This run uses the ASAP7 PDK with modified .lib files. The gates' delay, capacitance and power values were changed, so the results differ from those of the original ASAP7. The other PDK files (.lef, .gds, wire RC) are unchanged.

File: src/rtl/mine_placer.sv
// Pseudo-random mine placement for the 5x5 board: LFSR draws with a deterministic
// fill fallback, an optional protected first-click cell, and a held result.
module mine_placer #(
  parameter int         NUM_CELLS = 25,
  parameter logic [7:0] SEED      = 8'hA5,
  parameter logic [7:0] MAX_TRIES = 8'd200
) (
  input  logic                 clka,
  input  logic                 restart,
  input  logic                 start,
  input  logic                 seed_load,
  input  logic [7:0]           seed,
  input  logic [4:0]           num_mines,
  input  logic                 safe_en,
  input  logic [4:0]           safe_cell,
  output logic [NUM_CELLS-1:0] mines,
  output logic                 place_done,
  output logic                 busy
);

  typedef enum logic [1:0] {S_IDLE, S_DRAW, S_FILL, S_DONE} state_t;

  state_t               state_q;
  logic [7:0]           lfsr_q;
  logic [7:0]           lfsr_d;
  logic [NUM_CELLS-1:0] mines_q;
  logic                 place_done_q;
  logic [4:0]           count_q;
  logic [4:0]           target_q;
  logic [7:0]           tries_q;
  logic [4:0]           idx_q;
  logic                 safe_en_q;
  logic [4:0]           safe_cell_q;

  logic                 idle_like;
  logic                 accept;
  logic [4:0]           limit;
  logic [4:0]           new_target;
  logic [4:0]           cand;
  logic [31:0]          mines_pad;
  logic [31:0]          cand_oh;
  logic [31:0]          idx_oh;
  logic                 cand_ok;
  logic                 fill_ok;

  always_comb begin
    idle_like  = (state_q == S_IDLE) || (state_q == S_DONE);
    accept     = start && idle_like;
    limit      = safe_en ? 5'd24 : 5'd25;
    new_target = (num_mines > limit) ? limit : num_mines;
    // A zero seed would lock the LFSR, so it is replaced by 1.
    if (seed_load && idle_like) begin
      lfsr_d = (seed == 8'h00) ? 8'h01 : seed;
    end else begin
      lfsr_d = {lfsr_q[6:0], lfsr_q[7] ^ lfsr_q[5] ^ lfsr_q[4] ^ lfsr_q[3]};
    end
    cand      = lfsr_q[4:0];
    mines_pad = {{(32-NUM_CELLS){1'b0}}, mines_q};
    cand_oh   = 32'd1 << cand;
    idx_oh    = 32'd1 << idx_q;
    cand_ok   = (cand < 5'd25) && !mines_pad[cand] &&
                !(safe_en_q && (cand == safe_cell_q));
    fill_ok   = !mines_pad[idx_q] && !(safe_en_q && (idx_q == safe_cell_q));
  end

  always_ff @(posedge clka) begin
    if (restart) begin
      state_q      <= S_IDLE;
      lfsr_q       <= SEED;
      mines_q      <= '0;
      place_done_q <= 1'b0;
      count_q      <= '0;
      target_q     <= '0;
      tries_q      <= '0;
      idx_q        <= '0;
      safe_en_q    <= 1'b0;
      safe_cell_q  <= '0;
    end else begin
      lfsr_q <= lfsr_d;
      case (state_q)
        S_IDLE, S_DONE: begin
          if (accept) begin
            mines_q      <= '0;
            place_done_q <= 1'b0;
            count_q      <= '0;
            tries_q      <= '0;
            idx_q        <= '0;
            target_q     <= new_target;
            safe_en_q    <= safe_en;
            safe_cell_q  <= safe_cell;
            state_q      <= (new_target == 5'd0) ? S_DONE : S_DRAW;
          end else if (state_q == S_DONE) begin
            // Done is flagged one edge after the final bitmap settles.
            place_done_q <= 1'b1;
          end
        end
        S_DRAW: begin
          tries_q <= tries_q + 8'd1;
          if (cand_ok) begin
            mines_q <= mines_q | cand_oh[NUM_CELLS-1:0];
            count_q <= count_q + 5'd1;
          end
          if (cand_ok && ((count_q + 5'd1) == target_q)) begin
            state_q <= S_DONE;
          end else if ((tries_q + 8'd1) == MAX_TRIES) begin
            state_q <= S_FILL;
          end
        end
        S_FILL: begin
          // Target never exceeds the free cell count, so this ends by cell 24.
          idx_q <= idx_q + 5'd1;
          if (fill_ok) begin
            mines_q <= mines_q | idx_oh[NUM_CELLS-1:0];
            count_q <= count_q + 5'd1;
            if ((count_q + 5'd1) == target_q) begin
              state_q <= S_DONE;
            end
          end
        end
        default: state_q <= S_IDLE;
      endcase
    end
  end

  assign mines      = mines_q;
  assign place_done = place_done_q;
  assign busy       = (state_q == S_DRAW) || (state_q == S_FILL);

endmodule
File: config.mk
export PLATFORM = asap7
export DESIGN_NAME = mine_placer
export DESIGN_NICKNAME = d
export VERILOG_FILES = /design/src/rtl/mine_placer.sv
export SDC_FILE = /design/constraint.sdc
export NUM_CORES = 1
export LEC_CHECK = 0
export ABC_AREA = 1
export BC_NLDM_LIB_FILES = /design/modified/asap7sc7p5t_AO_RVT_FF_nldm_211120.lib /design/modified/asap7sc7p5t_INVBUF_RVT_FF_nldm_220122.lib /design/modified/asap7sc7p5t_OA_RVT_FF_nldm_211120.lib /design/modified/asap7sc7p5t_SIMPLE_RVT_FF_nldm_211120.lib /design/modified/asap7sc7p5t_SEQ_RVT_FF_nldm_220123.lib
export BUFFER_PORTS_ARGS = -buffer_cell BUFx2_ASAP7_75t_R
export CORE_UTILIZATION = 55
export CORNER = BC
export CTS_CLUSTER_DIAMETER = 5
export DETAILED_ROUTE_END_ITERATION = 8
export GPL_ROUTABILITY_DRIVEN = 0
export PLACE_DENSITY = 0.77
export SYNTH_ARGS = -nofsm -noshare
export SYNTH_HDL_FRONTEND = slang
export SYNTH_SLANG_ARGS = --single-unit
File: constraint.sdc
# times in ps, capacitances in fF
create_clock -name clka -period 300 [get_ports clka]
set_clock_uncertainty 15 [all_clocks]
set_input_delay 0 -clock clka [delete_from_list [all_inputs] [get_ports clka]]
set_output_delay 0 -clock clka [all_outputs]
set_load 5 [all_outputs]
File: asap7_excerpts/config.mk
# From asap7/config.mk (excerpt)
# The design's config.mk overrides what is set with ?=.
export DONT_USE_CELLS          = *x1p*_ASAP7* *xp*_ASAP7*
export DONT_USE_CELLS          += SDF* ICG*
export IO_PLACER_H             ?= M4
export IO_PLACER_V             ?= M5
export MIN_ROUTING_LAYER       ?= M2
export MIN_CLK_ROUTING_LAYER   ?= M4
export MAX_ROUTING_LAYER       ?= M7
File: asap7_excerpts/tech.lef
# From asap7/lef/asap7_tech_1x_201209.lef (excerpt)
LAYER M2
  TYPE ROUTING ;
  DIRECTION HORIZONTAL ;
  WIDTH 0.018 ;
  PITCH 0.045 0.036 ;
END M2
LAYER M3
  TYPE ROUTING ;
  DIRECTION VERTICAL ;
  PITCH 0.036 ;
  WIDTH 0.018 ;
END M3
LAYER M4
  TYPE ROUTING ;
  DIRECTION HORIZONTAL ;
  PITCH 0.048 ;
  WIDTH 0.024 ;
END M4
LAYER M5
  TYPE ROUTING ;
  DIRECTION VERTICAL ;
  PITCH 0.048 ;
  WIDTH 0.024 ;
END M5
LAYER M6
  TYPE ROUTING ;
  DIRECTION HORIZONTAL ;
  PITCH 0.064 ;
  WIDTH 0.032 ;
END M6
LAYER M7
  TYPE ROUTING ;
  DIRECTION VERTICAL ;
  PITCH 0.064 ;
  WIDTH 0.032 ;
  TYPE ROUTING ;
  DIRECTION VERTICAL ;
END M7
# From asap7/lef/asap7sc7p5t_28_R_1x_220121a.lef (excerpt)
SITE asap7sc7p5t
  CLASS CORE ;
  SIZE 0.054 BY 0.270 ;
END asap7sc7p5t
File: asap7_excerpts/setRC.tcl
# From asap7/setRC.tcl (excerpt)
# kohm/um and fF/um, for estimates until the routed wires are extracted.
set_layer_rc -layer M2 -resistance 4.62311E-02 -capacitance 1.84542E-01
set_layer_rc -layer M3 -resistance 3.63251E-02 -capacitance 1.53955E-01
set_layer_rc -layer M4 -resistance 2.03083E-02 -capacitance 1.89434E-01
set_layer_rc -layer M5 -resistance 1.93005E-02 -capacitance 1.71593E-01
set_layer_rc -layer M6 -resistance 1.18619E-02 -capacitance 1.76146E-01
set_layer_rc -layer M7 -resistance 1.25311E-02 -capacitance 1.47030E-01
set_wire_rc -signal -resistance 3.23151E-02 -capacitance 1.73323E-01
set_wire_rc -clock -resistance 5.13971E-02 -capacitance 1.44549E-01
File: asap7_excerpts/modified/cells.lib
/* Modified .lib (not the original ASAP7 values) */
/* Excerpt of the modified library that the flow read. It holds, for a selection of cell families,
   the type with the most total area after synthesis of run 1. Some cells of the worst setup path
   after synthesis of run 1 are included. Some of that path's arcs have their delay table, with only
   the index points near the path's slews and loads. Further tables are examples, with their first
   few index points only. All files have the units and conditions of the first. Other cells,
   attributes and tables are omitted. */
/* /design/modified/asap7sc7p5t_AO_RVT_FF_nldm_211120.lib (modified) */
library (asap7sc7p5t_AO_RVT_FF_nldm_211120) {
  delay_model : table_lookup;
  capacitive_load_unit (1,ff);
  leakage_power_unit : "1pW";
  time_unit : "1ps";
  voltage_unit : "1V";
  input_threshold_pct_fall : 50;
  input_threshold_pct_rise : 50;
  nom_voltage : 0.77;
  output_threshold_pct_fall : 50;
  output_threshold_pct_rise : 50;
  slew_lower_threshold_pct_fall : 10;
  slew_lower_threshold_pct_rise : 10;
  slew_upper_threshold_pct_fall : 90;
  slew_upper_threshold_pct_rise : 90;
  lu_table_template (delay_template_7x7_x1) {
    variable_1 : input_net_transition;
    variable_2 : total_output_net_capacitance;
  }
  cell (AO21x1_ASAP7_75t_R) {
    area : 0.08748;
    leakage_power () {
      value : 55.7703;
    }
    pin (Y) {
      direction : output;
      function : "(A1 * A2) + (B)";
      max_capacitance : 46.08;
    }
    pin (A1) {
      direction : input;
      capacitance : 0.725409;
    }
    pin (A2) {
      direction : input;
      capacitance : 0.741982;
    }
    pin (B) {
      direction : input;
      capacitance : 0.742322;
    }
  }
  cell (AOI21x1_ASAP7_75t_R) {
    area : 0.11664;
    pin (Y) {
      direction : output;
      function : "(!A1 * !B) + (!A2 * !B)";
      max_capacitance : 23.04;
      timing () {
        related_pin : "A2";
        timing_sense : negative_unate;
        timing_type : combinational;
        cell_rise (delay_template_7x7_x1) {
          index_1 ("5, 10");
          index_2 ("5.76, 11.52");
          values ( \
            "14.7243, 25.2272", \
            "15.6015, 26.1505" \
          );
        }
      }
    }
    pin (A1) {
      direction : input;
      capacitance : 1.45055;
    }
    pin (A2) {
      direction : input;
      capacitance : 1.27503;
    }
    pin (B) {
      direction : input;
      capacitance : 1.4527;
    }
  }
}
/* /design/modified/asap7sc7p5t_INVBUF_RVT_FF_nldm_220122.lib (modified) */
library (asap7sc7p5t_INVBUF_RVT_FF_nldm_211120) {
  lu_table_template (delay_template_7x7_x1) {
    variable_1 : input_net_transition;
    variable_2 : total_output_net_capacitance;
  }
  cell (BUFx12f_ASAP7_75t_R) {
    area : 0.26244;
    pin (Y) {
      direction : output;
      function : "A";
      max_capacitance : 368.64;
      timing () {
        related_pin : "A";
        timing_sense : positive_unate;
        timing_type : combinational;
        cell_fall (delay_template_7x7_x1) {
          index_1 ("10, 20");
          index_2 ("11.52, 23.04");
          values ( \
            "13.4186, 15.9441", \
            "16.0187, 18.5592" \
          );
        }
      }
    }
    pin (A) {
      direction : input;
      capacitance : 3.74652;
    }
  }
  cell (BUFx2_ASAP7_75t_R) {
    area : 0.0729;
    leakage_power () {
      value : 46.9684;
    }
    pin (Y) {
      direction : output;
      function : "A";
      max_capacitance : 92.16;
    }
    pin (A) {
      direction : input;
      capacitance : 0.83094;
    }
  }
  cell (INVx1_ASAP7_75t_R) {
    area : 0.04374;
    leakage_power () {
      value : 22.179;
    }
    pin (Y) {
      direction : output;
      function : "!A";
      max_capacitance : 46.08;
    }
    pin (A) {
      direction : input;
      capacitance : 0.881994;
    }
  }
  cell (INVx3_ASAP7_75t_R) {
    area : 0.0729;
    pin (Y) {
      direction : output;
      function : "!A";
      max_capacitance : 92.16;
      timing () {
        related_pin : "A";
        timing_sense : negative_unate;
        timing_type : combinational;
        cell_fall (delay_template_7x7_x1) {
          index_1 ("10, 20, 40, 80");
          index_2 ("1.44, 2.88, 5.76");
          values ( \
            "3.80889, 5.04937, 7.01917", \
            "4.72578, 6.42488, 9.02413", \
            "5.86357, 8.09375, 11.593", \
            "7.14616, 10.1214, 14.8069" \
          );
        }
      }
    }
    pin (A) {
      direction : input;
      capacitance : 2.52769;
    }
  }
}
/* /design/modified/asap7sc7p5t_OA_RVT_FF_nldm_211120.lib (modified) */
library (asap7sc7p5t_OA_RVT_FF_nldm_211120) {
  lu_table_template (delay_template_7x7_x1) {
    variable_1 : input_net_transition;
    variable_2 : total_output_net_capacitance;
  }
  power_lut_template (power_template_7x7_x1) {
    variable_1 : input_transition_time;
    variable_2 : total_output_net_capacitance;
  }
  cell (OA21x2_ASAP7_75t_R) {
    area : 0.10206;
    pin (Y) {
      direction : output;
      function : "(A1 * B) + (A2 * B)";
      max_capacitance : 92.16;
      timing () {
        related_pin : "A2";
        timing_sense : positive_unate;
        timing_type : combinational;
        cell_rise (delay_template_7x7_x1) {
          index_1 ("5, 10, 20");
          index_2 ("1.44, 2.88");
          values ( \
            "7.75929, 9.05439", \
            "8.46223, 9.75712", \
            "9.85259, 11.1441" \
          );
        }
      }
    }
    pin (A1) {
      direction : input;
      capacitance : 0.717294;
    }
    pin (A2) {
      direction : input;
      capacitance : 0.752248;
    }
    pin (B) {
      direction : input;
      capacitance : 0.738132;
    }
  }
  cell (OAI21x1_ASAP7_75t_R) {
    area : 0.11664;
    leakage_power () {
      value : 64.1022;
    }
    pin (Y) {
      direction : output;
      function : "(!A1 * !A2) + (!B)";
      max_capacitance : 46.08;
      internal_power () {
        related_pin : "B";
        when : "(!A1 * A2)";
        rise_power (power_template_7x7_x1) {
          index_1 ("5, 10, 20");
          index_2 ("0.72, 1.44");
          values ( \
            "0.304865, 0.31076", \
            "0.297803, 0.30136", \
            "0.297887, 0.300587" \
          );
        }
      }
    }
    pin (A1) {
      direction : input;
      capacitance : 1.43748;
    }
    pin (A2) {
      direction : input;
      capacitance : 1.25155;
    }
    pin (B) {
      direction : input;
      capacitance : 1.59951;
    }
  }
}
/* /design/modified/asap7sc7p5t_SIMPLE_RVT_FF_nldm_211120.lib (modified) */
library (asap7sc7p5t_SIMPLE_RVT_FF_nldm_250407) {
  lu_table_template (delay_template_7x7) {
    variable_1 : input_net_transition;
    variable_2 : total_output_net_capacitance;
  }
  power_lut_template (power_template_7x7) {
    variable_1 : input_transition_time;
    variable_2 : total_output_net_capacitance;
  }
  cell (AND2x2_ASAP7_75t_R) {
    area : 0.08748;
    cell_leakage_power : 32.9002;
    leakage_power () {
      value : 32.9002;
    }
    pin (Y) {
      direction : output;
      function : "(A * B)";
      max_capacitance : 92.16;
      timing () {
        related_pin : "A";
        timing_sense : positive_unate;
        timing_type : combinational;
        cell_rise (delay_template_7x7) {
          index_1 ("5, 10");
          index_2 ("1.44, 2.88");
          values ( \
            "8.79588, 10.302", \
            "9.38298, 10.8877" \
          );
        }
      }
    }
    pin (A) {
      direction : input;
      capacitance : 0.757806;
    }
    pin (B) {
      direction : input;
      capacitance : 0.773195;
    }
  }
  cell (NAND2x1_ASAP7_75t_R) {
    area : 0.08748;
    cell_leakage_power : 43.8137;
    leakage_power () {
      value : 43.8137;
    }
    pin (Y) {
      direction : output;
      function : "(!A) + (!B)";
      max_capacitance : 46.08;
      timing () {
        related_pin : "A";
        timing_sense : negative_unate;
        timing_type : combinational;
        cell_rise (delay_template_7x7) {
          index_1 ("5, 10");
          index_2 ("0.72, 1.44");
          values ( \
            "6.4366, 8.09848", \
            "7.797, 9.46881" \
          );
        }
      }
    }
    pin (A) {
      direction : input;
      capacitance : 1.53215;
    }
    pin (B) {
      direction : input;
      capacitance : 1.53438;
    }
  }
  cell (NOR2x1_ASAP7_75t_R) {
    area : 0.08748;
    cell_leakage_power : 33.4872;
    leakage_power () {
      value : 33.4872;
    }
    pin (Y) {
      direction : output;
      function : "(!A * !B)";
      max_capacitance : 46.08;
      internal_power () {
        related_pin : "B";
        rise_power (power_template_7x7) {
          index_1 ("5, 10, 20");
          index_2 ("0.72, 1.44");
          values ( \
            "0.390461, 0.399484", \
            "0.380428, 0.387911", \
            "0.378655, 0.382452" \
          );
        }
      }
    }
    pin (A) {
      direction : input;
      capacitance : 1.19838;
    }
    pin (B) {
      direction : input;
      capacitance : 1.21461;
    }
  }
  cell (NOR2x2_ASAP7_75t_R) {
    area : 0.1458;
    pin (Y) {
      direction : output;
      function : "(!A * !B)";
      max_capacitance : 92.16;
      timing () {
        related_pin : "B";
        timing_sense : negative_unate;
        timing_type : combinational;
        cell_fall (delay_template_7x7) {
          index_1 ("20, 40, 80");
          index_2 ("2.88, 5.76");
          values ( \
            "6.58521, 8.97568", \
            "8.35056, 11.4758", \
            "10.712, 14.8331" \
          );
        }
      }
    }
    pin (A) {
      direction : input;
      capacitance : 2.31914;
    }
    pin (B) {
      direction : input;
      capacitance : 2.44924;
    }
  }
  cell (OR5x1_ASAP7_75t_R) {
    area : 0.11664;
    cell_leakage_power : 24.8057;
    leakage_power () {
      value : 24.8057;
    }
    pin (Y) {
      direction : output;
      function : "(A) + (B) + (C) + (D) + (E)";
      max_capacitance : 46.08;
      timing () {
        related_pin : "A";
        timing_sense : positive_unate;
        timing_type : combinational;
        cell_rise (delay_template_7x7) {
          index_1 ("5, 10");
          index_2 ("0.72, 1.44");
          values ( \
            "10.7113, 12.625", \
            "12.0686, 13.982" \
          );
        }
      }
    }
    pin (A) {
      direction : input;
      capacitance : 0.777256;
    }
    pin (B) {
      direction : input;
      capacitance : 0.715795;
    }
    pin (C) {
      direction : input;
      capacitance : 0.713049;
    }
    pin (D) {
      direction : input;
      capacitance : 0.713606;
    }
    pin (E) {
      direction : input;
      capacitance : 0.769459;
    }
  }
  cell (XOR2x2_ASAP7_75t_R) {
    area : 0.16038;
    cell_leakage_power : 80.4372;
    leakage_power () {
      value : 80.4372;
    }
    pin (Y) {
      direction : output;
      function : "(A * !B) + (!A * B)";
      max_capacitance : 92.16;
      timing () {
        related_pin : "A";
        timing_sense : non_unate;
        timing_type : combinational;
        cell_rise (delay_template_7x7) {
          index_1 ("5, 10, 20");
          index_2 ("1.44, 2.88");
          values ( \
            "17.8379, 19.8343", \
            "18.971, 20.9705", \
            "20.9416, 22.9428" \
          );
        }
      }
    }
    pin (A) {
      direction : input;
      capacitance : 1.06553;
    }
    pin (B) {
      direction : input;
      capacitance : 1.15746;
    }
  }
}
/* /design/modified/asap7sc7p5t_SEQ_RVT_FF_nldm_220123.lib (modified) */
library (asap7sc7p5t_SEQ_RVT_FF_nldm_220123) {
  lu_table_template (delay_template_7x7) {
    variable_1 : input_net_transition;
    variable_2 : total_output_net_capacitance;
  }
  power_lut_template (passive_power_template_7x1) {
    variable_1 : input_transition_time;
  }
  cell (DFFHQNx1_ASAP7_75t_R) {
    area : 0.2916;
    leakage_power () {
      value : 67.8141;
    }
    pin (QN) {
      direction : output;
      function : "IQN";
      max_capacitance : 46.08;
      timing () {
        related_pin : "CLK";
        timing_sense : non_unate;
        timing_type : rising_edge;
        cell_rise (delay_template_7x7) {
          index_1 ("5, 10");
          index_2 ("5.76, 11.52");
          values ( \
            "30.4732, 39.8886", \
            "31.3935, 40.8166" \
          );
        }
      }
    }
    pin (CLK) {
      direction : input;
      capacitance : 0.647292;
      internal_power () {
        when : "(!D * !QN)";
        fall_power (passive_power_template_7x1) {
          index_1 ("5, 10, 20");
          values ( \
            "0.562052, 0.557515, 0.553478" \
          );
        }
      }
    }
    pin (D) {
      direction : input;
      capacitance : 0.770474;
    }
    ff (IQN,IQNN) {
      clocked_on : "CLK";
      next_state : "!D";
    }
  }
}
Results with the modified .lib:
# Word level (Yosys, flattened, before mapping)
# Cells that the tools add are included.
[word_totals]
ff_bits = 65
inputBits = 23
output_inout_bits = 27
[op_classes]
n_addsub = 3
order_cmp = 4
n_eq_ne = 12
shifts = 2
muxes = 28
n_bitwise = 5
reduce_logical = 27
[ops]
columns = ["op", "count"]
rows = [
  ["$mux W25", 3],
  ["$pmux W25 S3", 1],
  ["$or A25 B25 Y25", 2],
  ["$shl A1 B5 Y25 const A", 2],
  ["$mux W8", 3],
  ["$mux W5", 4],
  ["$pmux W8 S2", 1],
  ["$eq A5 B5 Y1", 3],
  ["$pmux W5 S3", 1],
  ["$lt A5 B6 Y1 const B", 2],
  ["$mux W2", 6],
  ["$add A5 B1 Y5 const B", 2],
  ["$bmux W1 S5", 2],
  ["$pmux W5 S2", 1],
  ["$add A8 B1 Y8 const B", 1],
  ["$eq A8 B8 Y1 const B", 1],
  ["$logic_and A1 B1 Y1", 8],
  ["$logic_not A8 Y1", 1],
  ["$ne A2 B2 Y1 const B", 4],
  ["$reduce_and A2 Y1", 4],
  ["$pmux W2 S3", 1],
  ["$reduce_bool A2 Y1", 3],
  ["$gt A5 B5 Y1", 1],
  ["$logic_not A5 Y1", 1],
  ["other kinds (12)", 23],
]

# Longest topological paths before layout
# Gate-level depths: netlist of run 1.
[depth]
ltp_word = 8
ltp_mapped = 14
depth_no_buf = 12

# Worst setup path after synthesis of run 1
# Ideal clock, no wire load.
[synth_path]
kind = "register to register"
startpoint = "register lfsr_q[1]"
endpoint = "register mines_q[6], in the netlist mines[6]"
setup_time_ps = 8.7
t_arrival_ps = 161.6
required_time_ps = 276.3
setup_slack_ps = 114.7
stages_incl_launch_ff = 14
path_cell_list = "DFFHQNx1 > INVx3 > BUFx6f > AO21x1 > OAI21x1 > NOR2x1 > NOR2x1 > OAI21x1 > AOI21x1 > NOR2x2 > BUFx6f > BUFx12f > NOR2x1 > OA21x2"
[synth_via]
elab_chain_len = 7
[synth_lines]
columns = ["element", "line_no", "rtl"]
rows = [
  ["from (decl)", "24", "logic [7:0] lfsr_q;"],
  ["from (signal assigned)", "79", "lfsr_q <= lfsr_d;"],
  ["$bmux W1 S5", "61", "cand_ok = (cand < 5'd25) && !mines_pad[cand] &&"],
  ["$mux W1 (not written as such)", "61", ""],
  ["$logic_not A1 Y1", "61", ""],
  ["$logic_and A1 B1 Y1 (2 in a row)", "61", ""],
  ["$ne A2 B2 Y1 (no source line)", "--", ""],
  ["$reduce_and A3 Y1 (no source line)", "--", ""],
  ["to (signal assigned)", "100", "mines_q <= mines_q | cand_oh[NUM_CELLS-1:0];"],
  ["to (signal assigned)", "113", "mines_q <= mines_q | idx_oh[NUM_CELLS-1:0];"],
  ["to (decl)", "26", "logic [NUM_CELLS-1:0] mines_q;"],
]
# Several ways; a longest one is shown, not always the timed one. The select of a mux whose other input is x is not followed.
# A chain may end at the register's enable or synchronous reset.

# Final worst setup path of run 1
[layout_path]
startpoint = "register lfsr_q[0]"
endpoint = "register mines_q[7], in the netlist mines[7]"
# The elaborated chain is that of the path after synthesis.

# Use of the excerpt's cells after synthesis of run 1
[synth_cell_usage]
columns = ["cell", "count", "total_area_um2"]
rows = [
  ["DFFHQNx1", 65, 18.954],
  ["NOR2x1", 88, 7.698],
  ["OAI21x1", 57, 6.648],
  ["OA21x2", 59, 6.022],
  ["AND2x2", 42, 3.674],
  ["INVx1", 79, 3.455],
  ["AO21x1", 29, 2.537],
  ["XOR2x2", 7, 1.123],
  ["BUFx2", 13, 0.948],
  ["AOI21x1", 8, 0.933],
  ["NAND2x1", 7, 0.612],
  ["NOR2x2", 2, 0.292],
  ["BUFx12f", 1, 0.262],
  ["OR5x1", 1, 0.117],
  ["INVx3", 1, 0.073],
  ["other types (14)", 97, 10.716],
  ["total", 556, 64.065],
]

# Worst setup path after synthesis of run 1, arc by arc
# Ideal clock, no wire load.
[synth_path_start]
kind = "register to register"
launch_clk_at_ps = 0.0
[synth_path_arcs]
columns = ["cell", "pins", "edge_in_out", "input_slew_ps", "fanout", "load_fF", "cell_delay_ps", "out_arrival_ps"]
rows = [
  ["DFFHQNx1", "CLK->QN", "rise->rise", 0.0, 5, 6.37, 30.5, 30.5],
  ["INVx3", "A->Y", "rise->fall", 26.8, 5, 4.86, 9.0, 39.5],
  ["BUFx6f", "A->Y", "fall->fall", 11.0, 10, 8.55, 14.3, 53.8],
  ["AO21x1", "B->Y", "fall->fall", 9.2, 1, 1.25, 12.6, 66.5],
  ["OAI21x1", "A2->Y", "fall->rise", 7.0, 1, 1.21, 4.8, 71.3],
  ["NOR2x1", "B->Y", "rise->fall", 6.9, 1, 1.20, 4.3, 75.5],
  ["NOR2x1", "A->Y", "fall->rise", 5.8, 2, 2.46, 6.6, 82.2],
  ["OAI21x1", "A2->Y", "rise->fall", 10.1, 1, 1.28, 4.2, 86.4],
  ["AOI21x1", "A2->Y", "fall->rise", 7.6, 7, 11.11, 25.0, 111.4],
  ["NOR2x2", "B->Y", "rise->fall", 49.3, 3, 3.74, 9.9, 121.3],
  ["BUFx6f", "A->Y", "fall->fall", 11.6, 10, 10.48, 15.3, 136.5],
  ["BUFx12f", "A->Y", "fall->fall", 10.6, 10, 12.72, 13.8, 150.4],
  ["NOR2x1", "B->Y", "fall->rise", 8.6, 1, 0.75, 4.0, 154.4],
  ["OA21x2", "A2->Y", "rise->rise", 5.2, 1, 0.77, 7.2, 161.6],
]
[synth_path_end]
t_arrival_ps = 161.6
required_time_ps = 276.3
setup_slack_ps = 114.7

Results with the modified .lib:
==> results of run 1 <==
## per-layer routing
layer	wire length, µm	vias to the layer above	track usage (%)	share of wire, %
M7	0	-	0	0
M6	0	0	0	0
M5	39	0	3.461	2.6
M4	122	39	2.162	8.2
M3	784	286	25.63	53
M2	535	2865	23.70	36
M1	-	2133	-	-
## where the power goes
part           total (W)  switching (W)  internal (W)
clock network   0.000265       0.000165     0.0000998
logic           0.000856       0.000607      0.000249
registers       0.000402      0.0000825      0.000319
total            0.00152       0.000855      0.000668
## worst max-delay path, cell delays in order, from the launching register on
cell      delay, ps
DFFHQNx1         53
INVx1            34
OA21x2           12
NOR2x1            5
NOR2x1            5
NOR2x1            7
AOI21x1          26
NOR2x2           37
AND2x2           17
OA21x2            8
## sequential cells by signal, indices dropped and copies added (netlist names)
register,flops
mines,25
tries_q,8
idx_q,5
safe_cell_q,5
state_q,2
place_done,1
target_q,5
safe_en_q,1
count_q,5
lfsr_q,8
## worst max path at each step
| stage | start | to | slack, ps | cells past startpoint |
|---|---|---|---|---|
| floorplan | lfsr_q[1]$_SDFF_PP0_ | mines[6]$_SDFFE_PP0P_ | 115 | 13 |
| global placement | state_q[0]$_SDFFE_PP0P_ | mines[3]$_SDFFE_PP0P_ | 69 | 10 |
| detailed placement | state_q[0]$_SDFFE_PP0P_ | mines[3]$_SDFFE_PP0P_ | 67 | 10 |
| CTS | lfsr_q[0]$_SDFF_PP1_ | mines[19]$_SDFFE_PP0P_ | 66 | 9 |
| global route | lfsr_q[0]$_SDFF_PP1_ | mines[19]$_SDFFE_PP0P_ | 56 | 9 |
| finish | lfsr_q[0]$_SDFF_PP1_ | mines[7]$_SDFFE_PP0P_ | 60 | 9 |
## area by class of cell
type,instances,area [µm²]
clock buffers,11,1.589
clock inverters,5,0.3937
fillers,628,35.55
inverters,86,3.878
multi-input cells,381,38.97
flip-flops and latches,65,18.95
well taps,78,2.274
repair buffers,158,11.55
## cell families after synthesis
group / synth area share (%)
flip-flops: 29.59
AND/OR/NAND/NOR: 28.61
AO/OA/AOI/OAI: 29.72
buffers and inverters: 9.581
XOR/XNOR: 2.503
## placed cells by master, fill, tap and decap left out, types with 2 or more instances in the layout
master,netlist,layout
OA21x2,59,59
NOR2x2,2,2
OAI22x1,3,3
AND3x1,25,25
NOR3x1,10,10
INVx2,6,6
OAI21x1,57,57
XOR2x2,7,7
AOI21x1,8,8
OA211x2,4,4
AND2x2,42,42
INVx4,0,2
NAND2x1,7,7
BUFx2,13,156
NOR2x1,88,88
AO32x1,5,5
AND4x1,20,20
AO21x1,29,29
XNOR2x2,3,3
INVx3,1,4
AO22x1,8,8
BUFx4,0,9
DFFHQNx1,65,65
INVx1,79,79
BUFx3,7,2
## through the flow
stage | hold slack (ps) | power, W
floorplan | -13.41 | 0.001155
global placement | -2.118 | 0.001202
detailed placement | -2.354 | 0.001210
CTS | 1.288 | 0.001518
global route | 2.468 | 0.001572
finish | 4.730 | 0.001523
==> impl_results.md, run 1 <==
- Share of cells above drive strength 1: a little over two fifths
- Final WL: 1482 µm
- Reg2Reg Depth: 9
- Setup crit start kind: flip-flop
- Actual slew at the worst max-slew pin: roughly 140 ps
- Core Region: around 110 µm²
- Vias per cell: roughly 6.8
- Worst reg2reg startpoint: lfsr_q[0]$_SDFF_PP1_
- Max Cap Viol: 0
- Final Util: between 60 and 70%
- GRT Total Usage: 11.40%
- Clock Latency Late Sink: ~44 ps
- Arr. time, crit path: approximately 270 ps
- Post-CTS Hold Buffers: 107
- Final worst slack: between 60 and 70 ps
- Clk sinks: 65
- Crit path time final: about 240 ps
- Synth unique cells: 29
- Design area: a little under 80 µm²
- Die Y: around 13 µm
- Remaining global-route overflow: 0
- Crit path max fanout: 39
- Number of global-route vias before repair: 5043
- Clk buf depth: 2
- Starting density of the core: roughly 57%
- Synthesized instance count: 556
- Reg clk slew, reported paths: around 17 ps
- DR WL/cell: roughly 1.9 µm
- RSZ-0062 raised after global routing: no
- Synth Flop Type: DFFHQNx1
- Antenna fix cells: 0
- DRT Pass-1 Iters: 4
- Hold Path Depth: 8
- Flop2flop setup slack: around 60 ps
- Setup tns final: 0 ps
- Status: finished, final reports clean
- Dpl ws: between 60 and 70 ps
- Max-slew violation count: 0
- Peak VDD IR: about 11000 µV
- Largest net degree at the start of global routing: 40
- DRC violations left: 0
- Port buffer count: 49
- DP Wirelength: 1016 µm
- Synth area leaders: DFFHQNx1 30%, NOR2x1 12%, OAI21x1 10%, OA21x2 9.4%, AND2x2 5.7%
- Register area share after synthesis: 29.59%
- Most common cell in the netlist: NOR2x1
- Die footprint: roughly 160 µm²
- Cell Area, Synth: roughly 64 µm²
- PostCTS Resize Cnt: 0
- Num rows: 39
- Cells after DPL: roughly 660
- Hold Fails Final Rpt: 0
- Pwr per Cell Area: between 15000 and 20000 nW/µm²
- Final setup fails: 0
- Hold endpoint: lfsr_q[0]$_SDFF_PP1_
- Via count: between 5000 and 6000
- Initial drt markers: between 100 and 150
- Hold WC Path Type: in -> reg
- Die W: 12.79 µm
- Slew HR: 57.32%
- CTS tree: done
- Yosys top cell by area: DFFHQNx1
- Setup crit end kind: flip-flop
- Num CTS Buffers: 9
- Post-route ant nets: 0
- Root Buffer: BUFx4
- Ys Warns: 1
- Highest clock rate: approximately 4.2 GHz
- Commonest cells in the synthesized netlist: 88 x NOR2x1, 79 x INVx1, 65 x DFFHQNx1
- Post-DP Area: 67.83 µm²
- # nets final: ~720
- # H-tree levels: 3
- Synth top area share: between 20 and 30%
- LEAKAGE: 27.65 nW
- Net Count, Synth: about 580
- Post-Syn Area per Cell: 0.1152 µm²
- Part of the cycle the worst path needs: around 80%
- Final Instance Count excl. Fillers: around 800
- Post-synthesis register bit count: 65
- Synth async-reset ratio: 0%
- Hold Startpoint: seed[0]
- Setup Buffers After CTS: 0
- Crit path kind: reg -> reg
- First-pass GRT wire length: 2373 µm
- CP Data Required Time: 327 ps
- # IOs: 50
- R2R Path End: mines[7]$_SDFFE_PP0P_
- Area growth syn-to-layout: 21.14%
Note: power is estimated with default switching activity, not from simulation.
==> run 2: changes to the inputs <==
==> constraint.sdc (replaced) <==
# times in ps, capacitances in fF
create_clock -name clka -period 240 [get_ports clka]
set_clock_uncertainty 15 [all_clocks]
set_input_delay 0 -clock clka [delete_from_list [all_inputs] [get_ports clka]]
set_output_delay 0 -clock clka [all_outputs]
set_load 5 [all_outputs]
Results with the modified .lib:
==> run 2 against run 1 <==
Final cell count grew 0.38%. Die area did not move. Sequential power grew 20%. Flip-flop and latch count unchanged. Hold slack worse by 3.1 ps. Critical path depth stayed put. Via count is essentially flat. Clock power up 25%. Cell area rose by 0.64%. Register-to-register slack got worse by 29 ps. Routed wire length decreased by 1.6%. First-iteration DRC count rose by 1.9%. Critical endpoint is now safe_cell_q[0]$_SDFFE_PP0P_. Largest cell class unchanged. Highest routed layer unchanged.
==> impl_results.md, run 2 (same netlist as run 1, synthesis figures left out) <==
- Pwr per Cell Area: between 20000 and 25000 nW/µm²
- Final Instance Count excl. Fillers: just under 800
- Final WL: approximately 1500 µm
- RSZ-0062 raised after global routing: no
- Root Buffer: BUFx4
- Remaining global-route overflow: 0
- Die W: 12.79 µm
- R2R Path End: safe_cell_q[0]$_SDFFE_PP0P_
- # IOs: 50
- Core Region: about 110 µm²
- Clock Latency Late Sink: about 44 ps
- CP Data Required Time: about 260 ps
- Die Y: 12.79 µm
- Top cell by count, worst path: BUFx2
- Post-route ant nets: 0
- First-pass GRT wire length: 2349 µm
- Commonest non-fill, non-tap cell in the layout: BUFx2
- Crit path time final: 209.0 ps
- Reg2Reg Depth: 9
- Clk sinks: 65
- Num CTS Buffers: 9
- Commonest non-fill, non-tap cells in the layout: 155 x BUFx2, 88 x NOR2x1, 79 x INVx1, 65 x DFFHQNx1, 59 x OA21x2
- Actual slew at the worst max-slew pin: between 90 and 100 ps
- Crit path max fanout: 22
- Crit path kind: reg -> reg
- Worst reg2reg startpoint: state_q[0]$_SDFFE_PP0P_
- Initial drt markers: ~110
- Hold WC Path Type: in -> reg
- Max-slew violation count: 0
- Max reg flops: 25
- Vias per cell: ~6.8
- Number of global-route vias before repair: 4924
- Cells after DPL: 667
- LEAKAGE: about 28 nW
- Hold endpoint: idx_q[2]$_SDFFE_PP0P_
- Crit-path cells: INVx2, NOR2x1, NOR2x2, AO21x1, BUFx2, INVx1, BUFx3, AO22x1, BUFx2
- Num rows: 39
- Die footprint: between 150 and 200 µm²
- Setup Buffers After CTS: 0
- DRC violations left: 0
- DRT Pass-1 Iters: 3
- Peak VDD IR: ~10000 µV
- Part of the cycle the worst path needs: between 80 and 90%
- GRT Total Usage: between 10% and 20%
- Hold Startpoint: restart
- CTS tree: done
- Via count: 5325
- Port buffer count: between 40 and 50
- DP Wirelength: 1034 µm
- Antenna fix cells: 0
- Setup tns final: 0 ps
- Status: finished, final reports clean
- Flop2flop setup slack: a little over 30 ps
- Hold Fails Final Rpt: 0
- Slew HR: a little over two thirds
- Arr. time, crit path: between 200 and 250 ps
- DR WL/cell: 1.854 µm
- Reg clk slew, reported paths: ~17 ps
- Starting density of the core: a little under three fifths
- Setup crit start kind: flip-flop
- Final setup fails: 0
- # H-tree levels: 3
- # nets final: 728
- Max stage delay on crit path: about 36 ps
- CP max stage cell: DFFHQNx1
- Hold Path Depth: 7
- Share of cells above drive strength 1: about 43%
- Highest clock rate: 4.785 GHz
- Max Cap Viol: 0
- Largest net degree at the start of global routing: 40
- Setup crit end kind: flip-flop
- Clk buf depth: 2
- Area growth syn-to-layout: 21.92%
[run 2: cell types whose count changed in the layout (fill, tap and decap cells not counted)]
cell    previous run  this run
BUFx2            156       155
BUFx24             1         0
BUFx8              0         1
INVx4              2         0
BUFx3              2         8
BUFx12             1         4
INVx3              4         1
[run 2: power breakdown]
part	internal (W)	switching [W]	total, W
Sequential	0.000400	0.0000827	0.000482
Combinational	0.000321	0.000782	0.00110
Clock	0.000151	0.000180	0.000331
[run 2: critical path, delay by kind of cell, from the launching register on]
family / cells / cell delay [ps]
flip-flops: 1 / 36
buffers and inverters: 5 / 83
AO/OA/AOI/OAI: 2 / 29
AND/OR/NAND/NOR: 2 / 32
[run 2: final cells by class]
cell class | instances | area [µm²]
multi-input cells | 381 | 38.97
fillers | 602 | 35.05
flip-flops and latches | 65 | 18.95
repair buffers | 162 | 11.93
inverters | 86 | 3.878
well taps | 78 | 2.274
clock buffers | 15 | 2.100
[run 2: timing repair]
action,CTS,global route
hold buffers,105,0
resized for setup,0,0
hold endpoints to repair,41,0
[run 2: worst max-delay path by stage]
stage                                  startpoint                     endpoint  slack [ps]  cells after the start
after floorplan              lfsr_q[1]$_SDFF_PP0_        mines[6]$_SDFFE_PP0P_          55                     13
after global placement    state_q[0]$_SDFFE_PP0P_       mines[11]$_SDFFE_PP0P_          44                      9
after detailed placement  state_q[0]$_SDFFE_PP0P_       mines[10]$_SDFFE_PP0P_          41                      9
after CTS                 state_q[0]$_SDFFE_PP0P_  safe_cell_q[1]$_SDFFE_PP0P_          33                      9
after global routing      state_q[0]$_SDFFE_PP0P_  safe_cell_q[0]$_SDFFE_PP0P_          27                      9
final                     state_q[0]$_SDFFE_PP0P_  safe_cell_q[0]$_SDFFE_PP0P_          31                      9
[run 2: per-stage QoR]
stage	hold WS, ps	worst slack (ps)	cell area (µm²)	util (%)	power [W]
after floorplan	-13.41	54.73	64.06	-	0.001443
after global placement	-1.922	43.73	68.35	60.40	0.001513
after detailed placement	-2.075	40.82	68.35	60.40	0.001526
after CTS	1.947	33.44	78.11	69.02	0.001909
after global routing	2.092	26.91	78.11	69.02	0.001979
final	1.589	31.00	78.11	69.02	0.001917
[run 2: layer usage]
metal  GRT usage, %  up-vias  wire [µm]
M1                -     2140          -
M2            25.04     2819        541
M3            23.71      323        744
M4            2.259       43        136
M5            3.210        0         37
M6                0        0          0
M7                0        -          0
